### config.mk
export PLATFORM = ihp-sg13g2
export DESIGN_NAME = ads_frame_responder
export DESIGN_NICKNAME = d
export VERILOG_FILES = /design/src/rtl/boreal_ads_pkg.sv /design/src/rtl/spi_edge_sync.sv /design/src/rtl/ads_frame_responder.sv
export SDC_FILE = /design/constraint.sdc
export NUM_CORES = 2
export LEC_CHECK = 0
export BUFFER_PORTS_ARGS = -buffer_cell sg13g2_buf_2
export CAP_MARGIN = 25
export CORE_MARGIN = 20
export CORE_UTILIZATION = 60
export DETAILED_ROUTE_END_ITERATION = 10
export MAX_ROUTING_LAYER = Metal4
export PLACE_DENSITY = 0.81
export SKIP_LAST_GASP = 1
export SLEW_MARGIN = 20
export SYNTH_ARGS = -nofsm -noshare
export SYNTH_HDL_FRONTEND = slang
export SYNTH_SLANG_ARGS = --single-unit
### constraint.sdc
create_clock -name clk -period 1.8 [get_ports clk]
set_input_delay 0.36 -clock clk [delete_from_list [all_inputs] [get_ports clk]]
set_output_delay 0.36 -clock clk [all_outputs]
set_load 0.01 [all_outputs]
### src/rtl/boreal_ads_pkg.sv
`default_nettype none
//------------------------------------------------------------------------------
// Module  : boreal_ads_pkg
// Brief   : Shared constants, state encoding and helpers for the ADS1299-style
//           frame responder (ADC-side SPI slave model).
// Rev     : 1.0  initial release
//------------------------------------------------------------------------------
package boreal_ads_pkg;

    // Every word on the wire (status and channel samples) is 24 bits wide
    localparam int ADS_WORD_W = 24;

    // Status word placed ahead of the channel data in each frame
    localparam logic [ADS_WORD_W-1:0] ADS_STATUS_WORD_DEFAULT = 24'hC00000;

    // Responder protocol states
    typedef enum logic [1:0] {
        IDLE  = 2'd0,
        READY = 2'd1,
        SHIFT = 2'd2,
        DONE  = 2'd3
    } ads_state_t;

    // Total serial bits in one frame: status word plus one word per channel
    function automatic int frame_bits(input int nch);
        return ADS_WORD_W * (nch + 1);
    endfunction

endpackage
`default_nettype wire

### src/rtl/spi_edge_sync.sv
`default_nettype none
//------------------------------------------------------------------------------
// Module  : spi_edge_sync
// Brief   : Two-flop synchronizer for an asynchronous SPI pin followed by
//           registered single-cycle rise/fall pulses in the clk domain.
// Rev     : 1.0  initial release
//------------------------------------------------------------------------------
module spi_edge_sync #(
    parameter logic RESET_VAL = 1'b0
) (
    input  logic clk,
    input  logic rst,
    input  logic i_pin,
    output logic o_rise,
    output logic o_fall
);

    logic r_meta;
    logic r_sync;
    logic r_prev;
    logic r_rise;
    logic r_fall;

    // Synchronize the pin, remember the previous level and register edge pulses
    always_ff @(posedge clk) begin
        if (rst) begin
            r_meta <= RESET_VAL;
            r_sync <= RESET_VAL;
            r_prev <= RESET_VAL;
            r_rise <= 1'b0;
            r_fall <= 1'b0;
        end else begin
            r_meta <= i_pin;
            r_sync <= r_meta;
            r_prev <= r_sync;
            r_rise <= r_sync & ~r_prev;
            r_fall <= ~r_sync & r_prev;
        end
    end

    assign o_rise = r_rise;
    assign o_fall = r_fall;

endmodule
`default_nettype wire

### src/rtl/ads_frame_responder.sv
`default_nettype none
//------------------------------------------------------------------------------
// Module  : ads_frame_responder
// Brief   : ADC-side model of an ADS1299-style front end. Periodically latches
//           a sample frame, signals DRDY and shifts the frame out on MISO in
//           SPI mode 1, MSB first. Samples arrive through a one-entry
//           valid/ready holding buffer.
// Rev     : 1.0  initial release
//------------------------------------------------------------------------------
module ads_frame_responder
    import boreal_ads_pkg::*;
#(
    parameter int                     NCH         = 8,
    parameter int                     SAMPLE_DIV  = 400000,
    parameter logic [ADS_WORD_W-1:0]  STATUS_WORD = ADS_STATUS_WORD_DEFAULT,
    parameter int                     CNT_W       = 16
) (
    input  logic                      clk,
    input  logic                      rst,
    input  logic                      sample_valid,
    input  logic [NCH*ADS_WORD_W-1:0] sample_data,
    output logic                      sample_ready,
    input  logic                      ads_sclk,
    input  logic                      ads_cs_n,
    output logic                      ads_drdy_n,
    output logic                      ads_miso,
    output logic                      frame_done,
    output logic                      frame_abort,
    output logic [CNT_W-1:0]          underrun_cnt,
    output logic [CNT_W-1:0]          overrun_cnt
);

    localparam int c_DATA_W     = NCH * ADS_WORD_W;
    localparam int c_FRAME_BITS = frame_bits(NCH);
    localparam int c_BITCNT_W   = $clog2(c_FRAME_BITS + 1);
    localparam int c_DIV_W      = (SAMPLE_DIV > 1) ? $clog2(SAMPLE_DIV) : 1;

    localparam logic [c_BITCNT_W-1:0] c_FB_CNT   = c_BITCNT_W'(c_FRAME_BITS);
    localparam logic [c_DIV_W-1:0]    c_DIV_LAST = c_DIV_W'(SAMPLE_DIV - 1);
    localparam logic [CNT_W-1:0]      c_CNT_MAX  = {CNT_W{1'b1}};

    // Synchronized SPI edge strobes
    logic w_sclk_rise;
    logic w_sclk_fall;
    logic w_cs_rise;
    logic w_cs_fall;

    spi_edge_sync #(.RESET_VAL(1'b0)) u_sclk_sync (
        .clk    (clk),
        .rst    (rst),
        .i_pin  (ads_sclk),
        .o_rise (w_sclk_rise),
        .o_fall (w_sclk_fall)
    );

    // CS idles high, so its synchronizer comes out of reset deasserted
    spi_edge_sync #(.RESET_VAL(1'b1)) u_cs_sync (
        .clk    (clk),
        .rst    (rst),
        .i_pin  (ads_cs_n),
        .o_rise (w_cs_rise),
        .o_fall (w_cs_fall)
    );

    // State and datapath registers
    ads_state_t                 r_state;
    ads_state_t                 w_state_nxt;
    logic [c_DIV_W-1:0]         r_div;
    logic [c_DATA_W-1:0]        r_buf;
    logic                       r_buf_empty;
    logic [c_FRAME_BITS-1:0]    r_shift;
    logic [c_FRAME_BITS-1:0]    r_last;
    logic [c_BITCNT_W-1:0]      r_bitcnt;
    logic                       r_drdy_n;
    logic                       r_miso;
    logic                       r_frame_done;
    logic                       r_frame_abort;
    logic [CNT_W-1:0]           r_underrun;
    logic [CNT_W-1:0]           r_overrun;

    // Control strobes from the state machine
    logic                       w_tick;
    logic                       w_drdy_nxt;
    logic                       w_miso_nxt;
    logic                       w_done;
    logic                       w_abort;
    logic                       w_load;
    logic                       w_shift_en;
    logic                       w_bit_clr;
    logic                       w_ovr;

    // Frame-load source selection
    logic                       w_from_buf;
    logic                       w_bypass;
    logic                       w_underrun;
    logic                       w_accept;
    logic [c_FRAME_BITS-1:0]    w_load_frame;

    assign w_tick     = (r_div == c_DIV_LAST);
    assign w_accept   = sample_valid & r_buf_empty;
    assign w_from_buf = w_load & ~r_buf_empty;
    assign w_bypass   = w_load & r_buf_empty & sample_valid;
    assign w_underrun = w_load & r_buf_empty & ~sample_valid;

    // A full buffer wins; otherwise same-cycle input data; otherwise repeat
    assign w_load_frame = w_from_buf ? {STATUS_WORD, r_buf} :
                          w_bypass   ? {STATUS_WORD, sample_data} :
                                       r_last;

    // Sample-rate divider producing a one-cycle tick every SAMPLE_DIV clocks
    always_ff @(posedge clk) begin
        if (rst) begin
            r_div <= '0;
        end else if (w_tick) begin
            r_div <= '0;
        end else begin
            r_div <= r_div + 1'b1;
        end
    end

    // State register
    always_ff @(posedge clk) begin
        if (rst) begin
            r_state <= IDLE;
        end else begin
            r_state <= w_state_nxt;
        end
    end

    // Next-state and control decode; chip-select edges take priority over
    // ticks, and any tick that cannot load a frame counts as an overrun
    always_comb begin
        w_state_nxt = r_state;
        w_drdy_nxt  = r_drdy_n;
        w_miso_nxt  = r_miso;
        w_done      = 1'b0;
        w_abort     = 1'b0;
        w_load      = 1'b0;
        w_shift_en  = 1'b0;
        w_bit_clr   = 1'b0;
        w_ovr       = 1'b0;
        case (r_state)
            IDLE: begin
                w_drdy_nxt = 1'b1;
                if (w_cs_fall) begin
                    w_state_nxt = SHIFT;
                    w_bit_clr   = 1'b1;
                    w_ovr       = w_tick;
                end else if (w_tick) begin
                    w_load      = 1'b1;
                    w_drdy_nxt  = 1'b0;
                    w_state_nxt = READY;
                end
            end
            READY: begin
                // A tick here blips DRDY high for exactly one cycle
                w_drdy_nxt = 1'b0;
                if (w_cs_fall) begin
                    w_state_nxt = SHIFT;
                    w_bit_clr   = 1'b1;
                    w_ovr       = w_tick;
                end else if (w_tick) begin
                    w_ovr      = 1'b1;
                    w_load     = 1'b1;
                    w_drdy_nxt = 1'b1;
                end
            end
            SHIFT: begin
                w_ovr = w_tick;
                if (w_cs_rise) begin
                    w_abort     = (r_bitcnt < c_FB_CNT);
                    w_miso_nxt  = 1'b0;
                    w_drdy_nxt  = 1'b1;
                    w_state_nxt = IDLE;
                end else begin
                    if (w_sclk_rise) begin
                        if (r_bitcnt < c_FB_CNT) begin
                            w_miso_nxt = r_shift[c_FRAME_BITS-1];
                            w_shift_en = 1'b1;
                        end else begin
                            w_miso_nxt = 1'b0;
                        end
                    end
                    if (w_sclk_fall) begin
                        w_drdy_nxt = 1'b1;
                        if (r_bitcnt == c_FB_CNT) begin
                            w_done      = 1'b1;
                            w_state_nxt = DONE;
                        end
                    end
                end
            end
            DONE: begin
                w_ovr = w_tick;
                if (w_sclk_rise) begin
                    w_miso_nxt = 1'b0;
                end
                if (w_cs_rise) begin
                    w_miso_nxt  = 1'b0;
                    w_drdy_nxt  = 1'b1;
                    w_state_nxt = IDLE;
                end
            end
            default: begin
                w_state_nxt = IDLE;
            end
        endcase
    end

    // Holding buffer, frame shifter, bit counter, outputs and counters
    always_ff @(posedge clk) begin
        if (rst) begin
            r_buf         <= '0;
            r_buf_empty   <= 1'b1;
            r_shift       <= {STATUS_WORD, {c_DATA_W{1'b0}}};
            r_last        <= {STATUS_WORD, {c_DATA_W{1'b0}}};
            r_bitcnt      <= '0;
            r_drdy_n      <= 1'b1;
            r_miso        <= 1'b0;
            r_frame_done  <= 1'b0;
            r_frame_abort <= 1'b0;
            r_underrun    <= '0;
            r_overrun     <= '0;
        end else begin
            if (w_from_buf) begin
                r_buf_empty <= 1'b1;
            end else if (w_accept && !w_load) begin
                r_buf       <= sample_data;
                r_buf_empty <= 1'b0;
            end

            if (w_load) begin
                r_shift <= w_load_frame;
                r_last  <= w_load_frame;
            end else if (w_shift_en) begin
                r_shift <= {r_shift[c_FRAME_BITS-2:0], 1'b0};
            end

            if (w_bit_clr) begin
                r_bitcnt <= '0;
            end else if (w_shift_en) begin
                r_bitcnt <= r_bitcnt + 1'b1;
            end

            r_drdy_n      <= w_drdy_nxt;
            r_miso        <= w_miso_nxt;
            r_frame_done  <= w_done;
            r_frame_abort <= w_abort;

            if (w_underrun && (r_underrun != c_CNT_MAX)) begin
                r_underrun <= r_underrun + 1'b1;
            end
            if (w_ovr && (r_overrun != c_CNT_MAX)) begin
                r_overrun <= r_overrun + 1'b1;
            end
        end
    end

    assign sample_ready = r_buf_empty;
    assign ads_drdy_n   = r_drdy_n;
    assign ads_miso     = r_miso;
    assign frame_done   = r_frame_done;
    assign frame_abort  = r_frame_abort;
    assign underrun_cnt = r_underrun;
    assign overrun_cnt  = r_overrun;

endmodule
`default_nettype wire

==> flow_metrics.py <==
metrics = {
    "detailed_routing": {
        "wire_per_inst_um": 23.09,
        "ant_nets": 0,
        "vias_per_cell": 5.630,
        "route.vias.total": 31200,
        "dr.pass1.iters": 7,
        "drt_iter0_drc": 1382,
        "drcViolationCount": 0,
        "totalWireLength_um": 127900,
    },
    "pwr": {
        "p_switching_uw": 5913,
        "seq_power_share": 0.576,
        "swShare": 0.1584,
        "ir_worst_vdd_mv": 19.62,
        "p_int_uw": 31410,
        "p_per_area_nw_per_um2": 457.0,
        "pwr-share-clk": 0.367,
        "p_comb_frac": 0.057,
        "cellLeakagePower_uw": 2.368,
    },
    "synth": {
        "netlist_area_um2": 67730,
        "yosysWarnings": 1,
        "ys_seq_area_frac": 0.5063,
        "yosysMostFrequentCell": "a21oi_1",
        "synth_flop_cell": "dfrbpq_1",
        "synth_top_cell_area_share": 0.5063,
        "synth.avg_cell_area_um2": 15.92,
        "synth_cell_type_count": 34,
        "yosysTopAreaCell": "dfrbpq_1",
        "ys_ff_latch": 700,
        "synthCells": 4255,
        "synth_area_leaders": "dfrbpq_1, a21oi_1, nor2b_1",
        "ys_top_cells_by_count": "a21oi_1, dfrbpq_1, nand2_1, nor2b_1, nor2_1",
    },
    "floorplanning": {
        "die_w_um": 376.0,
        "dieArea_um2": 141400,
        "start_util": 0.6069,
        "rows": 88,
        "ios": 234,
        "tap_cells": 0,
        "core_um2": 111600,
        "die_h_um": 376.0,
    },
    "timing": {
        "fmax_ghz": 0.5814,
        "skew_ps": 10.82,
        "fin_ws_ps": 80.14,
        "drv_fanout": 1,
        "hold_viol": 0,
        "slew_headroom": 0.8316,
        "min_period_ps": 1720,
        "grt_setup_unrepaired": "true",
        "slew_violations": 0,
        "hold_slack_ps": 170.5,
        "setup_viol": 0,
        "post-route-period-util": 0.9555,
        "worst_pin_slew_ps": 422.2,
    },
    "setup_path": {
        "worstPathArrival_ps": 1940,
        "critical_path_class": "reg -> reg",
        "cp-start-kind": "register",
        "critPathRequiredTime_ps": 2020,
        "critPathMaxFanout": 8,
        "crit_path_start": "r_div[7]",
        "reg2reg_from": "r_div[7]",
        "rr_worst_depth": 10,
        "cp-end-kind": "register",
    },
    "global_routing": {
        "antenna_found_initial": 0,
        "grt_overflow_total": 0,
        "grt_pass1_wl_um": 203300,
        "grt_max_degree": 17,
        "grt.total_usage": 0.1593,
        "grt_pass1_vias": 31580,
    },
    "final_layout": {
        "diodes": 0,
        "final_util": 0.7317,
        "regArea_um2": 34290,
        "fillCellCount": 4988,
        "syn_to_final_growth_pct": 20.57,
        "multi_input_area_um2": 29080,
        "drive_gt1_frac": 0.09383,
        "final_nets": 5732,
        "stdcell_area_um2": 81660,
    },
    "cts": {
        "path_clk_slew_ps": 20,
        "clk_latency_ps": 350,
        "htree_levels": 4,
        "cts_buffers": 105,
        "root_buffer": "buf_16",
        "cts_buffer_depth": 3,
        "clkSinkCount": 700,
        "tritoncts": "done",
    },
    "hold_path": {
        "worstHoldStart": "ads_sclk",
        "worstHoldPathType": "in -> reg",
        "min_delay_path_depth": 2,
    },
    "place": {
        "gp_congestion": 0.6725,
        "pre_cts_ws_ps": -218.0,
        "portBuffers": 233,
        "post_dp_cell_area_um2": 76420,
        "hpwl_um": 99640,
    },
    "run": {
        "cap_violations": 0,
    },
    "run_status": {
        "violations": "fanout limit",
        "status": "finished, violations left",
    },
}
## critical path, stage by stage (launching register included)
cell and delay (ps):
dfrbpq_1 220, nor2b_1 100, and4_2 240, nand4_1 230, buf_4 180, buf_4 120, buf_2 120, buf_1 100
buf_2 110, o21ai_1 120, a21oi_1 60
## worst paths after layout
| check | end | slack [ps] |
|---|---|---|
| min reg2reg | u_sclk_sync.o_fall | 250 |
| min | u_sclk_sync.r_meta | 170 |
| max reg2reg | r_shift[28] | 80 |
| max | r_shift[28] | 80 |
## per-stage QoR
step	TNS [ps]	total power [µW]	cells
6_report	0	37320	5542
3_5_place_dp	-27130	23710	5423
5_1_grt	-101.6	38180	5542
3_3_place_gp	0	23660	5418
2_1_floorplan	0	23060	4954
4_1_cts	0	37360	5537
## power groups by stage
stage | registers [µW] | logic [µW] | clock network (µW)
floorplan | 21600 | 1450 | 0
global placement | 21600 | 2010 | 0
detailed placement | 21700 | 2060 | 0
CTS | 21500 | 2080 | 13800
global route | 21500 | 2350 | 14300
finish | 21500 | 2120 | 13700
## logic make-up after synthesis
| logic type | Yosys count | synth area share |
|---|---|---|
| AOI/OAI and AO/OA | 1242 | 0.1671 |
| xor gates and xnor gates | 25 | 0.005358 |
| and+or+nand+nor | 1614 | 0.1968 |
| muxes | 224 | 0.06001 |
| buffers and inverters | 449 | 0.06432 |
| DFF | 700 | 0.5063 |
| other | 1 | 0.0001072 |
## layout make-up
class,instances,area share
inverter,45,0.002999
timing repair buffer,878,0.09591
clock inverter,1,0.0001333
tie,700,0.06221
sequential,700,0.4199
clock buffer,113,0.06277
multi-input combinational,3105,0.3561
## cells in the final DEF (no fill, tap or decap), types with 36 or more instances in the layout
cell and count:
a21oi_1 1000, and2_1 60, buf_1 479, buf_16 115
buf_2 335, buf_8 36, dfrbpq_1 700, inv_1 45
mux2_1 224, nand2_1 596, nor2_1 245, nor2b_1 596
o21ai_1 229, tiehi 700
## flip-flops by register name, indices dropped and copies added, names as in the netlist, 2 cells and up
name	count
r_shift	216
r_bitcnt	8
underrun_cnt	16
r_state	2
r_div	19
r_last	216
overrun_cnt	16
r_buf	192
## what timing repair did
item,CTS,global route
gates resized for setup,0,26
setup endpoints to repair,0,138
setup buffers,0,5
hold buffers,0,0
## per-layer routing
metal   wire [µm]  vias to the layer above  GRT usage
Metal1          -                    16650          -
Metal2      69110                    13820     0.2935
Metal3      54060                      734     0.1769
Metal4       4772                        0   0.002958
Metal5          0                        -          -
Note: power is estimated with default switching activity, not from simulation.
